--- config.mk ---
export PLATFORM = ihp-sg13g2
export DESIGN_NAME = sha384_arbiter
export DESIGN_NICKNAME = d
export VERILOG_FILES = /design/src/rtl/sha384_arbiter.sv
export SDC_FILE = /design/constraint.sdc
export NUM_CORES = 1
export LEC_CHECK = 0
export ABC_AREA = 1
export BUFFER_PORTS_ARGS = -buffer_cell sg13g2_buf_2
export CAP_MARGIN = 20
export CORE_UTILIZATION = 43
export DETAILED_ROUTE_END_ITERATION = 10
export PLACE_DENSITY = 0.75
export SETUP_SLACK_MARGIN = 0.1
export SKIP_LAST_GASP = 1
export SLEW_MARGIN = 20
export SYNTH_ARGS = -nofsm -noshare
export SYNTH_HDL_FRONTEND = slang
export SYNTH_SLANG_ARGS = --single-unit
--- constraint.sdc ---
create_clock -name clk -period 1.4 [get_ports clk]
set_clock_uncertainty 0.1 [all_clocks]
set_input_delay 0.21 -clock clk [delete_from_list [all_inputs] [get_ports clk]]
set_output_delay 0.21 -clock clk [all_outputs]
set_load 0.005 [all_outputs]
--- src/rtl/sha384_arbiter.sv ---
// Round-robin, message-granular arbiter feeding NREQ byte streams into one SHA-384 core,
// with message tagging and a one-cycle result demux back to the requesters.
module sha384_arbiter #(
  parameter int NREQ = 4,
  parameter int SEQW = 8
) (
  input  logic                clk,
  input  logic                rst,
  input  logic [NREQ-1:0]     s_tvalid,
  output logic [NREQ-1:0]     s_tready,
  input  logic [NREQ-1:0]     s_tlast,
  input  logic [8*NREQ-1:0]   s_tdata,
  input  logic                c_tready,
  output logic                c_tvalid,
  output logic                c_tlast,
  output logic [7:0]          c_tdata,
  output logic [31:0]         c_tid,
  input  logic                c_ovalid,
  input  logic [31:0]         c_oid,
  input  logic [60:0]         c_olen,
  output logic [NREQ-1:0]     done,
  output logic [SEQW-1:0]     done_seq,
  output logic [60:0]         done_len,
  output logic                busy
);

  localparam int GW = (NREQ > 1) ? $clog2(NREQ) : 1;

  typedef enum logic {ARB, XFER} state_t;

  state_t          state_q, state_d;
  logic [GW-1:0]   grant_q, grant_d;
  logic [GW-1:0]   last_q, last_d;
  logic [GW-1:0]   rr_pick;
  logic            rr_found;
  logic            seq_inc;
  logic [SEQW-1:0] seq_q [NREQ];

  logic [NREQ-1:0] done_q, done_d;
  logic [SEQW-1:0] done_seq_q, done_seq_d;
  logic [60:0]     done_len_q, done_len_d;

  logic            unused_oid;
  assign unused_oid = ^c_oid;

  // First valid requester searching upward from the one after the last grantee.
  always_comb begin
    rr_found = 1'b0;
    rr_pick  = last_q;
    for (int i = 1; i <= NREQ; i++) begin
      if (!rr_found && s_tvalid[(int'(last_q) + i) % NREQ]) begin
        rr_found = 1'b1;
        rr_pick  = GW'((int'(last_q) + i) % NREQ);
      end
    end
  end

  always_comb begin
    state_d  = state_q;
    grant_d  = grant_q;
    last_d   = last_q;
    seq_inc  = 1'b0;
    s_tready = '0;
    c_tvalid = 1'b0;
    c_tlast  = 1'b0;
    c_tdata  = '0;
    c_tid    = '0;
    case (state_q)
      ARB: begin
        if (rr_found) begin
          grant_d = rr_pick;
          state_d = XFER;
        end
      end
      XFER: begin
        // Stream outputs are forced quiet while reset is asserted.
        if (!rst) begin
          s_tready[grant_q] = c_tready;
          c_tvalid          = s_tvalid[grant_q];
          c_tlast           = s_tlast[grant_q];
          c_tdata           = s_tdata[{grant_q, 3'b000} +: 8];
          c_tid             = 32'({seq_q[grant_q], 8'(grant_q)});
        end
        if (s_tvalid[grant_q] && c_tready && s_tlast[grant_q]) begin
          seq_inc = 1'b1;
          last_d  = grant_q;
          state_d = ARB;
        end
      end
      default: state_d = ARB;
    endcase
  end

  always_comb begin
    done_seq_d = done_seq_q;
    done_len_d = done_len_q;
    done_d     = '0;
    for (int r = 0; r < NREQ; r++) begin
      done_d[r] = c_ovalid && (c_oid[7:0] == 8'(r));
    end
    if (c_ovalid) begin
      done_seq_d = c_oid[8 +: SEQW];
      done_len_d = c_olen;
    end
  end

  always_ff @(posedge clk) begin
    if (rst) begin
      state_q    <= ARB;
      grant_q    <= '0;
      last_q     <= GW'(NREQ - 1);
      for (int r = 0; r < NREQ; r++) seq_q[r] <= '0;
      done_q     <= '0;
      done_seq_q <= '0;
      done_len_q <= '0;
    end else begin
      state_q    <= state_d;
      grant_q    <= grant_d;
      last_q     <= last_d;
      if (seq_inc) seq_q[grant_q] <= seq_q[grant_q] + SEQW'(1);
      done_q     <= done_d;
      done_seq_q <= done_seq_d;
      done_len_q <= done_len_d;
    end
  end

  assign done     = done_q;
  assign done_seq = done_seq_q;
  assign done_len = done_len_q;
  assign busy     = (state_q == XFER);

endmodule

--- ihp-sg13g2_excerpts/config.mk ---
# Some lines of ihp-sg13g2/config.mk
# The design's config.mk overrides what is set with ?=.
export DONT_USE_CELLS += \
sg13g2_lgcp_1 \
sg13g2_sighold \
sg13g2_slgcp_1 \
sg13g2_dfrbp_2
export MIN_ROUTING_LAYER    ?= Metal2
export MAX_ROUTING_LAYER    ?= Metal5
--- ihp-sg13g2_excerpts/tech.lef ---
# Some lines of ihp-sg13g2/lef/sg13g2_tech.lef
LAYER Metal1
  TYPE ROUTING ;
  DIRECTION HORIZONTAL ;
  PITCH 0.42 ;
  WIDTH 0.16 ;
END Metal1
LAYER Metal2
  TYPE ROUTING ;
  DIRECTION VERTICAL ;
  PITCH 0.48 ;
  WIDTH 0.20 ;
END Metal2
LAYER Metal3
  TYPE ROUTING ;
  DIRECTION HORIZONTAL ;
  PITCH 0.42 ;
  WIDTH 0.20 ;
END Metal3
LAYER Metal4
  TYPE ROUTING ;
  DIRECTION VERTICAL ;
  PITCH 0.48 ;
  WIDTH 0.20 ;
END Metal4
LAYER Metal5
  TYPE ROUTING ;
  DIRECTION HORIZONTAL ;
  PITCH 0.42 ;
  WIDTH 0.20 ;
END Metal5
# Some lines of ihp-sg13g2/lef/sg13g2_stdcell.lef
SITE CoreSite
  CLASS CORE ;
  SIZE 0.48 BY 3.78 ;
END CoreSite
--- ihp-sg13g2_excerpts/setRC.tcl ---
# Some lines of ihp-sg13g2/setRC.tcl
# Resistance in kohm and capacitance in pF, per um of wire. Final timing uses extracted values instead.
set_layer_rc -layer Metal2 -resistance 2.53519E-03 -capacitance 1.69121E-04
set_layer_rc -layer Metal3 -resistance 1.54329E-03 -capacitance 1.82832E-04
set_layer_rc -layer Metal4 -resistance 6.31424E-04 -capacitance 1.66454E-04
set_layer_rc -layer Metal5 -resistance 6.84051E-04 -capacitance 8.57431E-05
set_wire_rc -signal -resistance 2.07259E-03 -capacitance 1.73072E-04
set_wire_rc -clock -resistance 2.48603E-03 -capacitance 1.44812E-04
--- ihp-sg13g2_excerpts/cells.lib ---
/* Parts of the Liberty data used for synthesis and timing (excerpt, values as in the source).
   Cells: for some kinds of gate, the type with the most instances after synthesis (run 1). It also
   covers part of the worst setup path after layout (run 1). Some of that path's arcs have their
   delay table, with only the index points near the path's slews and loads. The other tables are
   samples, cut to their first index points. Other cells, attributes and tables are omitted. */
/* ihp-sg13g2/lib/sg13g2_stdcell_typ_1p20V_25C.lib */
library (sg13g2_stdcell_typ_1p20V_25C) {
  delay_model : table_lookup;
  capacitive_load_unit (1,pf);
  leakage_power_unit : "1pW";
  time_unit : "1ns";
  voltage_unit : "1V";
  input_threshold_pct_fall : 50;
  input_threshold_pct_rise : 50;
  nom_temperature : 25;
  nom_voltage : 1.2;
  output_threshold_pct_fall : 50;
  output_threshold_pct_rise : 50;
  slew_lower_threshold_pct_fall : 20;
  slew_lower_threshold_pct_rise : 20;
  slew_upper_threshold_pct_fall : 80;
  slew_upper_threshold_pct_rise : 80;
  operating_conditions (sg13g2_stdcell_typ_1p20V_25C) {
    process : 1;
    temperature : 25;
    voltage : 1.2;
  }
  lu_table_template (TIMING_DELAY_7x7ds1) {
    variable_1 : input_net_transition;
    variable_2 : total_output_net_capacitance;
  }
  power_lut_template (passive_POWER_7x1ds1) {
    variable_1 : input_transition_time;
  }
  cell (sg13g2_a21oi_1) {
    area : 9.072;
    cell_leakage_power : 114.477;
    pin (Y) {
      direction : "output";
      function : "!((A1*A2)+B1)";
    }
    pin (A1) {
      direction : "input";
      capacitance : 0.00301392;
    }
    pin (A2) {
      direction : "input";
      capacitance : 0.00304949;
    }
    pin (B1) {
      direction : "input";
      capacitance : 0.00287829;
    }
  }
  cell (sg13g2_and2_1) {
    area : 9.072;
    pin (X) {
      direction : "output";
      function : "(A*B)";
      timing () {
        related_pin : "A";
        timing_sense : positive_unate;
        timing_type : combinational;
        cell_fall (TIMING_DELAY_7x7ds1) {
          index_1 ("0.0186, 0.0966");
          index_2 ("0.001, 0.0234, 0.039");
          values ( \
            "0.0563805, 0.112298, 0.147222", \
            "0.0899375, 0.147249, 0.182314" \
          );
        }
      }
    }
    pin (A) {
      direction : "input";
      capacitance : 0.00254256;
    }
    pin (B) {
      direction : "input";
      capacitance : 0.00253612;
    }
  }
  cell (sg13g2_buf_16) {
    area : 45.36;
    pin (X) {
      direction : "output";
      function : "A";
      timing () {
        related_pin : "A";
        timing_sense : positive_unate;
        timing_type : combinational;
        cell_fall (TIMING_DELAY_7x7ds1) {
          index_1 ("0.0186, 0.0966");
          index_2 ("0.001, 0.3744, 0.624");
          values ( \
            "0.0631229, 0.12956, 0.165312", \
            "0.100157, 0.167888, 0.203552" \
          );
        }
      }
    }
    pin (A) {
      direction : "input";
      capacitance : 0.0170499;
    }
  }
  cell (sg13g2_buf_2) {
    area : 9.072;
    pin (X) {
      direction : "output";
      function : "A";
      timing () {
        related_pin : "A";
        timing_sense : positive_unate;
        timing_type : combinational;
        cell_fall (TIMING_DELAY_7x7ds1) {
          index_1 ("0.0186, 0.0966");
          index_2 ("0.001, 0.0468");
          values ( \
            "0.0610477, 0.122568", \
            "0.0973287, 0.160149" \
          );
        }
      }
    }
    pin (A) {
      direction : "input";
      capacitance : 0.00261926;
    }
  }
  cell (sg13g2_dfrbpq_1) {
    area : 48.9888;
    cell_leakage_power : 510.516;
    pin (Q) {
      direction : "output";
      function : "IQ";
    }
    pin (CLK) {
      direction : "input";
      capacitance : 0.00276968;
      internal_power () {
        rise_power (passive_POWER_7x1ds1) {
          index_1 ("0.0186, 0.0966");
          values ( \
            "0.0110468, 0.0106605" \
          );
        }
      }
    }
    pin (D) {
      direction : "input";
      capacitance : 0.00141962;
    }
    pin (RESET_B) {
      direction : "input";
      capacitance : 0.00508666;
    }
    ff (IQ,IQN) {
      clear : "RESET_B'";
      clocked_on : "CLK";
      next_state : "D";
    }
  }
  cell (sg13g2_dfrbpq_2) {
    area : 50.8032;
    pin (Q) {
      direction : "output";
      function : "IQ";
      timing () {
        related_pin : "CLK";
        timing_sense : non_unate;
        timing_type : rising_edge;
        cell_rise (TIMING_DELAY_7x7ds1) {
          index_1 ("0.0186, 0.0966");
          index_2 ("0.0468, 0.078");
          values ( \
            "0.239245, 0.282804", \
            "0.276785, 0.320311" \
          );
        }
      }
    }
    pin (CLK) {
      direction : "input";
      capacitance : 0.00277906;
    }
    pin (D) {
      direction : "input";
      capacitance : 0.00142328;
    }
    pin (RESET_B) {
      direction : "input";
      capacitance : 0.00513072;
    }
    ff (IQ,IQN) {
      clear : "RESET_B'";
      clocked_on : "CLK";
      next_state : "D";
    }
  }
  cell (sg13g2_inv_1) {
    area : 5.4432;
    cell_leakage_power : 63.0032;
    pin (Y) {
      direction : "output";
      function : "!(A)";
    }
    pin (A) {
      direction : "input";
      capacitance : 0.00286745;
    }
  }
  cell (sg13g2_inv_2) {
    area : 7.2576;
    pin (Y) {
      direction : "output";
      function : "!(A)";
      timing () {
        related_pin : "A";
        timing_sense : negative_unate;
        timing_type : combinational;
        cell_rise (TIMING_DELAY_7x7ds1) {
          index_1 ("0.0186, 0.0966, 0.174");
          index_2 ("0.001, 0.0468, 0.078");
          values ( \
            "0.0178818, 0.0843021, 0.127549", \
            "0.0336635, 0.126716, 0.171697", \
            "0.0413265, 0.160105, 0.210484" \
          );
        }
      }
    }
    pin (A) {
      direction : "input";
      capacitance : 0.00567488;
    }
  }
  cell (sg13g2_nand2_1) {
    area : 7.2576;
    cell_leakage_power : 81.2456;
    pin (Y) {
      direction : "output";
      function : "!(A*B)";
      timing () {
        related_pin : "A";
        timing_sense : negative_unate;
        timing_type : combinational;
        cell_rise (TIMING_DELAY_7x7ds1) {
          index_1 ("0.0186, 0.0966");
          index_2 ("0.001, 0.0234, 0.039");
          values ( \
            "0.022718, 0.0868603, 0.130096", \
            "0.0437056, 0.129513, 0.174291" \
          );
        }
      }
    }
    pin (A) {
      direction : "input";
      capacitance : 0.00288593;
    }
    pin (B) {
      direction : "input";
      capacitance : 0.00297812;
    }
  }
  cell (sg13g2_nor2_2) {
    area : 10.8864;
    pin (Y) {
      direction : "output";
      function : "!(A+B)";
      timing () {
        related_pin : "B";
        timing_sense : negative_unate;
        timing_type : combinational;
        cell_fall (TIMING_DELAY_7x7ds1) {
          index_1 ("0.0186, 0.0966");
          index_2 ("0.001, 0.0234, 0.039");
          values ( \
            "0.0197571, 0.0476104, 0.0650549", \
            "0.0386333, 0.0870498, 0.10944" \
          );
        }
      }
    }
    pin (A) {
      direction : "input";
      capacitance : 0.00580332;
    }
    pin (B) {
      direction : "input";
      capacitance : 0.00560432;
    }
  }
  cell (sg13g2_o21ai_1) {
    area : 9.072;
    cell_leakage_power : 126.64;
    pin (Y) {
      direction : "output";
      function : "!((A1+A2)*B1)";
    }
    pin (A1) {
      direction : "input";
      capacitance : 0.00337155;
    }
    pin (A2) {
      direction : "input";
      capacitance : 0.0033406;
    }
    pin (B1) {
      direction : "input";
      capacitance : 0.00320963;
    }
  }
}
Word-level counts from Yosys, hierarchy flattened
Memory sizes are Yosys's and may differ from the RTL's. A register that Yosys moved wholly into a read port is not among the register bits.
Index checks and enable logic that the tools add are counted.
W data, S select, Z words.
- memories: 1
- register bits: 78
- input bits: 137
- output and inout port bits: 120
- memory bits (writable): 32
- logic and storage cells: 100
- bitwise logic cells: 6
- reduce and logical (&&, ||, !) cells: 21
- add/sub/neg operators: 5
- equality and inequality tests: 3
- shift operators: 1
- magnitude comparators: 6
- mux-type cells: 51
- memories (name ; depth ; bits a word ; read ports ; clocked after Yosys merged registers in ; wr ports ; RTL line ; RTL):
    seq_q ; 4 ; 8 ; 1 ; 1 ; 4 ; 37 ; logic [SEQW-1:0] seq_q [NREQ];
- operator list (kind ; number):
    $mux W16 ; 2
    $shiftx A32 B6 Y8 ; 1
    $mux W1 ; 29
    $mux W8 ; 3
    $eq A8 B2 Y1 const B ; 2
    $lt A3 B4 Y1 const B ; 4
    $mux W2 ; 7
    $bmux W1 S2 ; 6
    $logic_and A1 B1 Y1 ; 10
    $add A8 B1 Y8 const B ; 1
    $eq A8 B1 Y1 const B ; 1
    $logic_not A8 Y1 ; 1
    $mux W4 ; 2
    $reduce_or A2 Y1 ; 4
    $reduce_or A8 Y1 ; 1
    $add A2 B1 Y2 const B ; 2
    $add A2 B2 Y2 const B ; 2
    $and A1 B1 Y1 const A ; 4
    $and A4 B4 Y4 ; 1
    $reduce_and A2 Y1 ; 2
    $logic_not A1 Y1 ; 3
    $lt A2 B3 Y1 const B ; 1
    $demux W1 S2 ; 1
    $ge A2 B1 Y1 const B ; 1
    other kinds (2) ; 2

Logic depth before layout (Yosys ltp)
Gate-level depths: netlist (run 1).
- depth in word-level cells: 19
- gate-level depth with buffers: 13

Worst setup path after synthesis (run 1)
Ideal clock, no wire load.
- kind: flip-flop to flip-flop
- start point: reg (tool-made name)
- end point: mem seq_q[0][6]
- library setup time: 0.118 ns
- stages on the path, launching flop included: 13
- path buffers: 4
- setup slack: 0.077 ns
- arrival: 1.105 ns
- path through: dfrbpq_1 > buf_16 > inv_16 > buf_16 > nand2_2 > nand3_1 > and2_1 > buf_2 > nand4_1 > buf_4 > o21ai_1 > nand3_1 > nand2_1
- RTL lines (item ; RTL line):
    end: declaration ; 37

Cells and area after synthesis (run 1), for the excerpt's cell types
- cells by type (cell ; number ; total area (um2)):
    dfrbpq_1 ; 112 ; 5486.7
    nand2_1 ; 99 ; 718.5
    o21ai_1 ; 96 ; 870.9
    inv_1 ; 96 ; 522.5
    a21oi_1 ; 86 ; 780.2
    nor2_2 ; 11 ; 119.8
    and2_1 ; 6 ; 54.4
    buf_16 ; 2 ; 90.7
    buf_2 ; 2 ; 18.1
    inv_2 ; 2 ; 14.5
    types not in the excerpt (20) ; 167 ; 1523.3
    all cells ; 679 ; 10199.7

Slew, load and delay along the final worst setup path (run 1)
Loads are pin plus wire capacitance. Wire resistance can move a delay away from a plain table lookup.
- kind: flip-flop to output port
- clock arrival at the launching flip-flop: 0.2922 ns
- arc by arc (cell ; arc ; edges ; wire delay to the input (ns) ; input transition (ns) ; fanout ; load capacitance (pF) ; arc delay (ns)):
    dfrbpq_2 ; CLK->Q ; rise->rise ; 0.0000 ; 0.0298 ; 3 ; 0.0678 ; 0.2731
    inv_16 ; A->Y ; rise->fall ; 0.0015 ; 0.1441 ; 4 ; 0.0679 ; 0.0577
    buf_16 ; A->X ; fall->fall ; 0.0005 ; 0.0389 ; 5 ; 0.0192 ; 0.0760
    nand2_1 ; A->Y ; fall->rise ; 0.0001 ; 0.0203 ; 1 ; 0.0048 ; 0.0343
    nand3_1 ; A->Y ; rise->fall ; 0.0000 ; 0.0377 ; 1 ; 0.0081 ; 0.0944
    and2_1 ; A->X ; fall->fall ; 0.0001 ; 0.0897 ; 2 ; 0.0066 ; 0.1012
    buf_1 ; A->X ; fall->fall ; 0.0001 ; 0.0318 ; 1 ; 0.0061 ; 0.0710
    inv_2 ; A->Y ; fall->rise ; 0.0000 ; 0.0286 ; 2 ; 0.0080 ; 0.0306
    buf_1 ; A->X ; rise->rise ; 0.0001 ; 0.0248 ; 1 ; 0.0077 ; 0.0719
    nor2_2 ; B->Y ; rise->fall ; 0.0001 ; 0.0402 ; 1 ; 0.0051 ; 0.0311
    buf_2 ; A->X ; fall->fall ; 0.0001 ; 0.0276 ; 1 ; 0.0086 ; 0.0754
- arrival: 1.2116 ns
- required time: 1.0900 ns
- setup slack: -0.1216 ns

==> reports/summary.txt, run 1 <==
==================================================================================
Area of the multi-input gates                                             3700 um2
Count of state elements after synthesis                                        112
Commonest register cell after synthesis                                   dfrbpq_1
Part of the total power dissipated in sequential elements                    53.1%
Total number of clock tree sinks                                               112
Synth Warn #                                                                     1
Hold WC Path Type                                                     input port to flip-flop
Largest voltage drop on the vdd net                                      0.00784 V
DR iter-0 viols                                                                409
Worst-margin pin slew                                                     0.258 ns
Min Clock Period, post-route                                               1.52 ns
Storage element area                                                      5500 um2
Kind of capture point of the worst setup path                          output port
Post-route DRC                                                                   0
Clock insertion delay at the later pin of the skew report                  0.29 ns
TritonCTS clock tree                                                         built
Worst slew margin                                                            89.7%
Switching power summed over all nets                                       1.63 mW
Number of global-route vias before repair                                     6085
Inserted Clock Buffers                                                          17
Portion of total power attributed to combinational logic                     15.0%
Post-detailed-routing wire length                                         29900 um
Initial antenna violation count                                                  0
Width of the die                                                            189 um
Clock Path Buffers                                                               2
Final worst path period share                                                 109%
Total routing usage reported by global routing                               10.6%
I/O pin total                                                                  257
Unique cell type count in the Yosys netlist                                     30
Fill cell count                                                               1018
Number of tap cells inserted                                                     0
Final cell utilization of the core                                           70.3%
Detail Placement HPWL                                                     20500 um
First-pass GRT wire length                                                43300 um
Unrepaired setup endpoints after global routing                               true
Result of the run                                                     complete, but fails checks
Most used cells in the layout excluding fill and tap cells            buf_2 (251), buf_1 (118), tiehi (112), dfrbpq_1 (107), o21ai_1 (96)
Starting density of the core                                                 43.9%
Die boundary height                                                         189 um
Post-route setup TNS                                                      -3.36 ns
Hold Violations, Final                                                           0
Worst-path cell chain                                                 inv_16 > buf_16 > nand2_1 > nand3_1 > and2_1 > buf_1 > inv_2 > buf_1 > nor2_2 > buf_2
F_max                                                                    0.657 GHz
DRT Pass-1 Iters                                                                 4
Grt ovf                                                                          0
Diode insertion count for antenna repair                                         0
Pins Over Slew Limit                                                             0
Cell area after synthesis                                                10200 um2
Floorplan core area                                                      23200 um2
Switching power as a share of total power                                    18.9%
Violations in the final reports                                       fanout limit, setup timing
Depth of the CTS H-tree                                                          4
Reg clk slew, reported paths                                               0.03 ns
Share of final-layout standard cells stronger than drive strength 1          30.0%
Wire length per cell                                                       24.4 um
Clk pwr share                                                                31.9%
Setup Crit Path Kind                                                  flip-flop to output port
Leading cell type in the layout, fill and taps excluded                      buf_2
Arrival @ worst endpoint                                                   1.21 ns
Number of I/O port buffers                                                     218
Global placer's final weighted congestion                                    0.616
Finish-stage setup viols                                                        50
Maximum number of pins on one net before global-route repair                    17
Synth-to-Final Area Change                                                   60.1%
Avg Inst Size Synth                                                       15.0 um2
Pins over their fanout limit                                                     1
Instance count of the mapped netlist                                           679
Nets                                                                          1349
Leakage power total                                                         577 nW
CP max FO                                                                        5
Clk Tree Root Cell                                                           buf_8
Required time at the endpoint of the critical path                         1.09 ns
DRT antenna net count                                                            0
Cell with the largest stage delay on the worst path                       dfrbpq_2
Slack of the critical path                                               -0.122 ns
Internal Power                                                             7.00 mW
Crit-path most repeated cell                                                 buf_1
Full die area                                                            35700 um2
Fraction of the yosys area taken by sequential cells                         53.8%
CP Launch Type                                                           flip-flop
Via total after detailed routing                                              6325
Via-to-Cell Ratio                                                             5.16
Pwr/cell area                                                           529 nW/um2
Largest stage delay, worst path                                            0.27 ns
Row cnt                                                                         40
Max-cap violation count                                                          0
==================================================================================
-- cells in the mapped netlist, types with 6 or more instances --
master    number  area share (%)
nor2_2        11             1.2
a21oi_1       86             7.6
and2_1         6            0.53
nor3_1         6            0.53
nand2_2        7            0.75
a22oi_1       22             2.3
nor2_1        25             1.8
dfrbpq_1     112              54
nand3_1       31             2.8
nand2_1       99             7.0
o21ai_1       96             8.5
buf_1         52             3.7
inv_1         96             5.1
-- what timing repair did --
| action | CTS | global route |
|---|---|---|
| hold endpoints to repair | 72 | 0 |
| pin swaps | 33 | 53 |
| setup buffers | 37 | 27 |
| hold buffers | 71 | 0 |
| setup endpoints to repair | 60 | 61 |
| gates resized for setup | 64 | 46 |
-- state kept, by name, summed over array words and instances (netlist names), named ones only --
| register | flops |
|---|---|
| done_len | 61 |
| seq_q | 32 |
| done_seq | 8 |
| done | 4 |
| grant_q | 2 |
| last_q | 2 |
| busy | 1 |
-- power by group through the flow --
stage                     registers [mW]  logic [mW]  clock network (mW)
after detailed placement            4.61       0.863                   0
after global routing                4.59        1.40                2.92
final                               4.58        1.29                2.76
after CTS                           4.58        1.12                2.80
after floorplan                     4.59       0.479                   0
after global placement              4.61       0.844                   0
-- cell families (layout without fill, tap and decap cells) --
logic type | Yosys count | in the layout | share of synthesized area [%]
xor+xnor | 3 | 3 | 0.427
buf+inv | 163 | 577 | 11.4
flops | 112 | 112 | 53.8
simple gates | 195 | 195 | 15.7
other cells | 2 | 134 | 0.142
compound gates | 204 | 204 | 18.5
-- through the flow --
stage | instances | instance area (um2) | worst slack, ns | total power, mW | hold WS (ns)
after floorplan | 811 | 11200 | 0.0994 | 5.07 | 0.166
after global placement | 1058 | 13300 | -0.0152 | 5.45 | 0.180
after global routing | 1225 | 16300 | -0.222 | 8.91 | 0.0266
final | 1225 | 16300 | -0.122 | 8.63 | 0.0352
after CTS | 1198 | 15900 | -0.100 | 8.49 | 0.0155
after detailed placement | 1058 | 13300 | -0.0610 | 5.48 | 0.183
-- worst max-delay path: cells and delay by family (launching register included) --
kind | cells | cell delay, ns
buf+inv | 6 | 0.39
flops | 1 | 0.27
simple gates | 4 | 0.25
-- path summary, 6_finish.rpt --
path,to,slack [ns],cells after the start,start
setup / recovery,c_tid[12],-0.12,10,flip-flop
hold / removal,done[2]$_SDFF_PP0_,0.04,3,c_oid[0]
setup reg to reg,seq_q[3][6]$_DFFE_PP_,-0.10,12,flip-flop
hold reg to reg,seq_q[3][7]$_DFFE_PP_,0.19,2,seq_q[3][7]$_DFFE_PP_
-- cell type report --
cell class | instances | area share, %
multi-input cells | 402 | 22.7
clock buffers | 32 | 5.26
repair buffers | 443 | 28.6
flip-flops and latches | 112 | 33.7
tie cells | 134 | 5.96
inverters | 102 | 3.89
-- routing by layer --
metal	global-route usage (%)	routed length, um	up-vias	part of all wire [%]
Metal1	-	-	3216	-
Metal2	29.2	16900	2843	57
Metal3	14.5	11200	264	38
Metal4	0.637	1730	2	5.8
Metal5	0	2	-	0.0067
Power figures use the tool's default switching activity.
==> run 2: changes to the inputs <==
- CORE_UTILIZATION: 43 -> 40
- PLACE_DENSITY: 0.75 -> 0.71
==> run 2 against run 1 <==
Net effect:
- the flow still finishes with violations (fanout limit, setup timing)
- first-iteration DRC count increased by 10%
- critical path type is now flip-flop to flip-flop
- highest routed layer unchanged
- maximum frequency grew 0.93%
- largest cell class unchanged
- flip-flop and latch count stayed put
- global-route usage decreased by 0.55 points
- utilization fell by 3.8 points
- largest power group unchanged
- setup slack improved by 0.014 ns
- register-to-register slack is essentially flat
- final cell count about the same
==> reports/summary.txt, run 2 (same netlist as run 1, synthesis figures left out) <==
==================================================================================
Clk Tree Root Cell                                                           buf_8
Most used cells in the layout excluding fill and tap cells            buf_2 (245), buf_1 (117), tiehi (112), dfrbpq_1 (106), o21ai_1 (96)
Largest stage delay, worst path                                            0.21 ns   -0.06 ns
Floorplan core area                                                      24700 um2   +6.3%
Number of global-route vias before repair                                     6217   +2.2%
F_max                                                                    0.663 GHz   +0.93%
Die boundary height                                                         195 um   +3.0%
TritonCTS clock tree                                                         built
Clock insertion delay at the later pin of the skew report                  0.29 ns   about the same
Leading cell type in the layout, fill and taps excluded                      buf_2
Pins over their fanout limit                                                     1   unchanged
Setup Crit Path Kind                                                  flip-flop to flip-flop
Via-to-Cell Ratio                                                             5.12   -0.81%
Share of final-layout standard cells stronger than drive strength 1          30.1%   +0.057 points
Final worst path period share                                                 108%   -1.0 points
Crit path buffers/inverters                                                      6   unchanged
CP max FO                                                                        6   +1
Pins Over Slew Limit                                                             0   unchanged
Diode insertion count for antenna repair                                         0   unchanged
I/O pin total                                                                  257   unchanged
Starting density of the core                                                 41.3%   -2.6 points
Largest voltage drop on the vdd net                                       0.0285 V   +260%
Post-route DRC                                                                   0   unchanged
Fill cell count                                                               1166   +15%
Storage element area                                                      5500 um2   about the same
Worst-margin pin slew                                                     0.234 ns   -0.0236 ns
Via total after detailed routing                                              6279   -0.73%
Area of the multi-input gates                                             3710 um2   about the same
Max-cap violation count                                                          0   unchanged
Number of I/O port buffers                                                     218   unchanged
Number of tap cells inserted                                                     0   unchanged
Hold EP                                                               grant_q[0]$_SDFFE_PP0P_
Detail Placement HPWL                                                     20900 um   +1.9%
Internal Power                                                             7.04 mW   +0.59%
Hold Path Depth                                                                  2   -1
Grt ovf                                                                          0   unchanged
DRT antenna net count                                                            0   unchanged
Hold WC Path Type                                                     input port to flip-flop
Clock Path Buffers                                                               2   unchanged
Worst reg-to-reg setup slack                                              -0.11 ns   about the same
Initial antenna violation count                                                  0   unchanged
Finish-stage setup viols                                                        36   -28%
Post-detailed-routing wire length                                         29800 um   about the same
Min Clock Period, post-route                                               1.51 ns   -0.0140 ns
Total routing usage reported by global routing                               10.1%   -0.55 points
Slack of the critical path                                               -0.108 ns   +0.0140 ns
Result of the run                                                     complete, but fails checks
Switching power as a share of total power                                    18.9%   about the same
Inserted Clock Buffers                                                          17   unchanged
Nets                                                                          1350   +0.074%
Clk pwr share                                                                31.8%   about the same
Required time at the endpoint of the critical path                         1.47 ns   +0.38 ns
Full die area                                                            37900 um2   +6.1%
Max reg flops                                                                   61   unchanged
Kind of capture point of the worst setup path                            flip-flop
Maximum number of pins on one net before global-route repair                    17   unchanged
Row cnt                                                                         41   +2.5%
Worst-path cell chain                                                 buf_8 > inv_16 > buf_16 > nand2_2 > nand3_1 > nand2_2 > nor2_2 > nand4_1 > buf_2 > buf_8 > xor2_1 > buf_1 > nand2_1 > o21ai_1
Total number of clock tree sinks                                               112   unchanged
Worst flop-to-flop path endpoint                                      seq_q[3][5]$_DFFE_PP_
Switching power summed over all nets                                       1.64 mW   +0.49%
Global placer's final weighted congestion                                    0.618   +0.39%
Leakage power total                                                         658 nW   +14%
Unrepaired setup endpoints after global routing                               true
DR iter-0 viols                                                                451   +10%
Hold Crit Start                                                                rst
DRT Pass-1 Iters                                                                 5   +1
Placed cell count                                                             1060   +0.19%
First-pass GRT wire length                                                43800 um   +1.2%
CP Launch Type                                                           flip-flop
Place WS                                                                -0.0933 ns   -0.0323 ns
Portion of total power attributed to combinational logic                     15.5%   +0.5 points
Synth-to-Final Area Change                                                   61.1%
Part of the total power dissipated in sequential elements                    52.7%   -0.4 points
Post-route setup TNS                                                      -1.83 ns   +1.53 ns
Worst slew margin                                                            90.7%   +0.94 points
Delay-heaviest family, CP                                             buffers and inverters
Arrival @ worst endpoint                                                   1.58 ns   +0.37 ns
Cell with the largest stage delay on the worst path                       dfrbpq_2
Reg clk slew, reported paths                                               0.03 ns   about the same
Worst-case reg-to-reg path depth                                                14   +2
Depth of the CTS H-tree                                                          4   unchanged
Hold slack                                                               0.0183 ns   -0.0169 ns
Hold Violations, Final                                                           0   unchanged
Number of non-filler instances in the completed layout                        1226   +0.082%
Total chip power                                                           8.68 mW   +0.57%
Width of the die                                                            195 um   +3.0%
Pwr/cell area                                                           528 nW/um2   about the same
Wire length per cell                                                       24.3 um   -0.16%
Violations in the final reports                                       fanout limit, setup timing
==================================================================================
-- run 2: power groups by stage --
| stage | clock [mW] | combinational [mW] | sequential (mW) |
|---|---|---|---|
| 3_3_place_gp | 0 | 0.870 | 4.61 |
| 5_1_grt | 2.93 | 1.45 | 4.59 |
| 4_1_cts | 2.81 | 1.16 | 4.57 |
| 2_1_floorplan | 0 | 0.479 | 4.59 |
| 6_report | 2.76 | 1.34 | 4.58 |
| 3_5_place_dp | 0 | 0.890 | 4.61 |
-- run 2: through the flow --
stage               cell area, um2  util (%)
floorplan                    11200         -
global route                 16400      66.5
detailed placement           13400      54.1
CTS                          15900      64.5
finish                       16400      66.5
global placement             13400      54.1
-- run 2: how the worst max path moves through the flow --
stage | endpoint | slack (ns) | cells past startpoint
after floorplan | seq_q[3][6]$_DFFE_PP_ | 0.1 | 12
after global placement | seq_q[0][5]$_SDFFCE_PN0P_ | -0.03 | 10
after detailed placement | seq_q[2][5]$_SDFFCE_PN0P_ | -0.09 | 10
after CTS | c_tid[13] | -0.11 | 10
after global routing | seq_q[2][5]$_SDFFCE_PN0P_ | -0.18 | 12
final | seq_q[3][5]$_DFFE_PP_ | -0.11 | 14
-- run 2: worst reg2reg max path: stages (launching register included) --
cell	delay, ns
dfrbpq_2	0.21
buf_8	0.10
inv_16	0.03
buf_16	0.07
nand2_2	0.04
nand3_1	0.05
nand2_2	0.08
nor2_2	0.08
nand4_1	0.09
buf_2	0.12
buf_8	0.08
xor2_1	0.13
buf_1	0.11
nand2_1	0.05
o21ai_1	0.04
-- run 2: timing repair --
action | 4_1_cts | 5_1_grt
setup endpoints to repair | 60 | 60
pin swaps | 17 | 35
hold endpoints to repair | 73 | 0
setup buffers | 38 | 25
hold buffers | 71 | 0
resized for setup | 52 | 58
-- run 2: final cells by class --
type                       count  share of cell area (%)
multi-input combinational    402                    22.5
clock buffer                  32                    5.22
sequential                   112                    33.5
timing repair buffer         444                    29.0
tie                          134                    5.92
inverter                     102                    3.81
-- run 2: routing by layer --
metal,global-route usage (%),vias up,wire (um)
Metal5,0,-,29
Metal1,-,3222,-
Metal3,14.7,245,11800
Metal4,0.742,6,1580
Metal2,26.4,2806,16400
==> run 3: changes to the inputs <==
- CTS_BUF_LIST: unset -> sg13g2_buf_16
==> run 3 against run 2 <==
Net effect:
- critical endpoint is now seq_q[2][5]$_SDFFCE_PN0P_
- via count fell by 12%
- register-to-register slack improved by 0.04 ns
- sequential share of layout area up 3.7 points
- clock-buffer cell count down 15
- combinational power down 21%
- clock power is 2% lower
- total power fell by 3.9%
- sequential power barely moved
- the flow still finishes with violations (fanout limit, setup timing)
==> reports/summary.txt, run 3 (same netlist as run 1, synthesis figures left out) <==
==================================================================================
Width of the die                                                            195 um   unchanged
Hold Violations, Final                                                           0   unchanged
Clock Path Buffers                                                               2   unchanged
Pins over their fanout limit                                                     1   unchanged
Slack of the critical path                                              -0.0679 ns   +0.0396 ns
Largest voltage drop on the vdd net                                      0.00785 V   -72%
Pins Over Slew Limit                                                             0   unchanged
Detail Placement HPWL                                                     20900 um   unchanged
Row cnt                                                                         41   unchanged
Total number of clock tree sinks                                               112   unchanged
Total routing usage reported by global routing                               8.80%   -1.3 points
Die boundary height                                                         195 um   unchanged
Global placer's final weighted congestion                                    0.618   unchanged
Crit-path most repeated cell                                                 buf_2
Worst slew margin                                                            90.6%   about the same
Storage element area                                                      5500 um2   about the same
Reg clk slew, reported paths                                               0.03 ns   about the same
Metal4 WL post-DR                                                           663 um   -58%
Worst reg-to-reg setup slack                                              -0.07 ns   +0.04 ns
Area of the multi-input gates                                             3640 um2   -1.8%
Number of global-route vias before repair                                     5609   -9.8%
Kind of capture point of the worst setup path                            flip-flop
Metal3 routed WL                                                          11100 um   -5.9%
Pwr/cell area                                                           564 nW/um2   +6.8%
Final worst path period share                                                 105%   -2.8 points
Clock insertion delay at the later pin of the skew report                  0.21 ns   -0.08 ns
Grt ovf                                                                          0   unchanged
CP max FO                                                                        6   unchanged
Full die area                                                            37900 um2   unchanged
Inserted Clock Buffers                                                          17   unchanged
DRT antenna net count                                                            0   unchanged
Finish-stage setup viols                                                        34   -5.6%
Synth-to-Final Area Change                                                   45.0%
Metal2 wire length                                                        14100 um   -14%
Via-to-Cell Ratio                                                             4.90   -4.3%
Number of I/O port buffers                                                     218   unchanged
Max reg flops                                                                   61   unchanged
Share of final-layout standard cells stronger than drive strength 1          30.0%   -0.14 points
DR iter-0 viols                                                                190   -58%
Most used cells in the layout excluding fill and tap cells            buf_2 (241), tiehi (112), inv_1 (107), dfrbpq_1 (107), o21ai_1 (96)
Via total after detailed routing                                              5512   -12%
Diode insertion count for antenna repair                                         0   unchanged
Initial antenna violation count                                                  0   unchanged
Leakage power total                                                         706 nW   +7.4%
Post-detailed-routing wire length                                         25900 um   -13%
Result of the run                                                     complete, but fails checks
Maximum number of pins on one net before global-route repair                    17   unchanged
Number of tap cells inserted                                                     0   unchanged
Starting density of the core                                                 41.3%   unchanged
Worst-path cell chain                                                 buf_2 > buf_8 > nand2_1 > nand3_1 > nand2_2 > nor2_2 > nand4_1 > buf_2 > xor2_1 > inv_2 > o21ai_1
Min Clock Period, post-route                                               1.47 ns   -0.0396 ns
Post-route setup TNS                                                      -1.26 ns   +0.576 ns
Crit path buffers/inverters                                                      4   -2
Nets                                                                          1249   -7.5%
Violations in the final reports                                       fanout limit, setup timing
Required time at the endpoint of the critical path                         1.38 ns   -0.09 ns
Hold WC Path Type                                                     input port to flip-flop
Clk Tree Root Cell                                                          buf_16
Wire length per cell                                                       23.0 um   -5.5%
Post-route DRC                                                                   0   unchanged
Worst-margin pin slew                                                     0.236 ns   +0.00193 ns
Fill cell count                                                               1365   +17%
TritonCTS clock tree                                                         built
F_max                                                                    0.681 GHz   +2.7%
Leading cell type in the layout, fill and taps excluded                      buf_2
Final cell utilization of the core                                           59.9%   -6.6 points
Arrival @ worst endpoint                                                   1.45 ns   -0.13 ns
Max-cap violation count                                                          0   unchanged
Cell with the largest stage delay on the worst path                       dfrbpq_2
Floorplan core area                                                      24700 um2   unchanged
Setup Crit Path Kind                                                  flip-flop to flip-flop
CP Launch Type                                                           flip-flop
First-pass GRT wire length                                                38100 um   -13%
Unrepaired setup endpoints after global routing                               true
Highest metal layer used by the detailed router                             Metal5
I/O pin total                                                                  257   unchanged
Hold-fix buffer count after cts                                                  0   -100%
Largest stage delay, worst path                                            0.21 ns   about the same
Delay-heaviest family, CP                                             simple AND/OR/NAND/NOR gates
DRT Pass-1 Iters                                                                 4   -1
Depth of the CTS H-tree                                                          4   unchanged
==================================================================================
run 3: cell types whose count changed in the layout (fill, tap and decap cells not counted), moves of 2 or more:
| cell | delta |
|---|---|
| buf_1 | -34 |
| nand2_2 | -10 |
| buf_8 | -12 |
| nor2_2 | -7 |
| buf_2 | -4 |
| inv_4 | -2 |
| dlygate4sd3_1 | -71 |
| buf_4 | +5 |
| inv_1 | +17 |
| nor2_1 | +7 |
| nand2_1 | +10 |
run 3: worst paths after layout:
| path | cells after the start | endpoint | start |
|---|---|---|---|
| setup / recovery | 11 | seq_q[2][5]$_SDFFCE_PN0P_ | flip-flop |
| hold reg to reg | 2 | seq_q[2][7]$_SDFFCE_PN0P_ | seq_q[2][7]$_SDFFCE_PN0P_ |
| hold / removal | 2 | done[0]$_SDFF_PP0_ | c_oid[1] |
| setup reg to reg | 11 | seq_q[2][5]$_SDFFCE_PN0P_ | flip-flop |
run 3: repair_timing:
action                     in CTS  in global routing
setup endpoints to repair      59                 60
resized for setup              36                 32
gates cloned                    0                  0
pin swaps                       8                 13
setup buffers                  16                 17
run 3: routing by layer:
layer,vias up,GRT usage (%)
Metal1,3018,-
Metal2,2388,22.2
Metal3,104,13.9
Metal4,2,0
Metal5,-,0
run 3: area by class of cell:
type                            count  area share [%]
Sequential cell                   112            37.2
Multi-Input combinational cell    402            24.6
Timing Repair Buffer              343            21.7
Tie cell                          134            6.57
Clock buffer                       17            5.21
Inverter                          102            4.23
Clock inverter                     15           0.552
run 3: power breakdown:
part | total [mW] | switching [mW] | internal, mW
logic | 1.06 | 0.560 | 0.502
registers | 4.58 | 0.0675 | 4.51
clock network | 2.71 | 0.919 | 1.79
run 3: stage by stage:
step / hold WS, ns / instances / total power [mW] / setup slack [ns] / area [um2]
after floorplan: 0.166 / 811 / 5.07 / 0.0994 / 11200
after global placement: 0.178 / 1060 / 5.48 / -0.0257 / 13400
after detailed placement: 0.187 / 1060 / 5.50 / -0.0933 / 13400
after CTS: 0.00717 / 1108 / 8.32 / -0.0610 / 14500
after global routing: 0.00822 / 1125 / 8.63 / -0.169 / 14800
final: 0.0294 / 1125 / 8.34 / -0.0679 / 14800
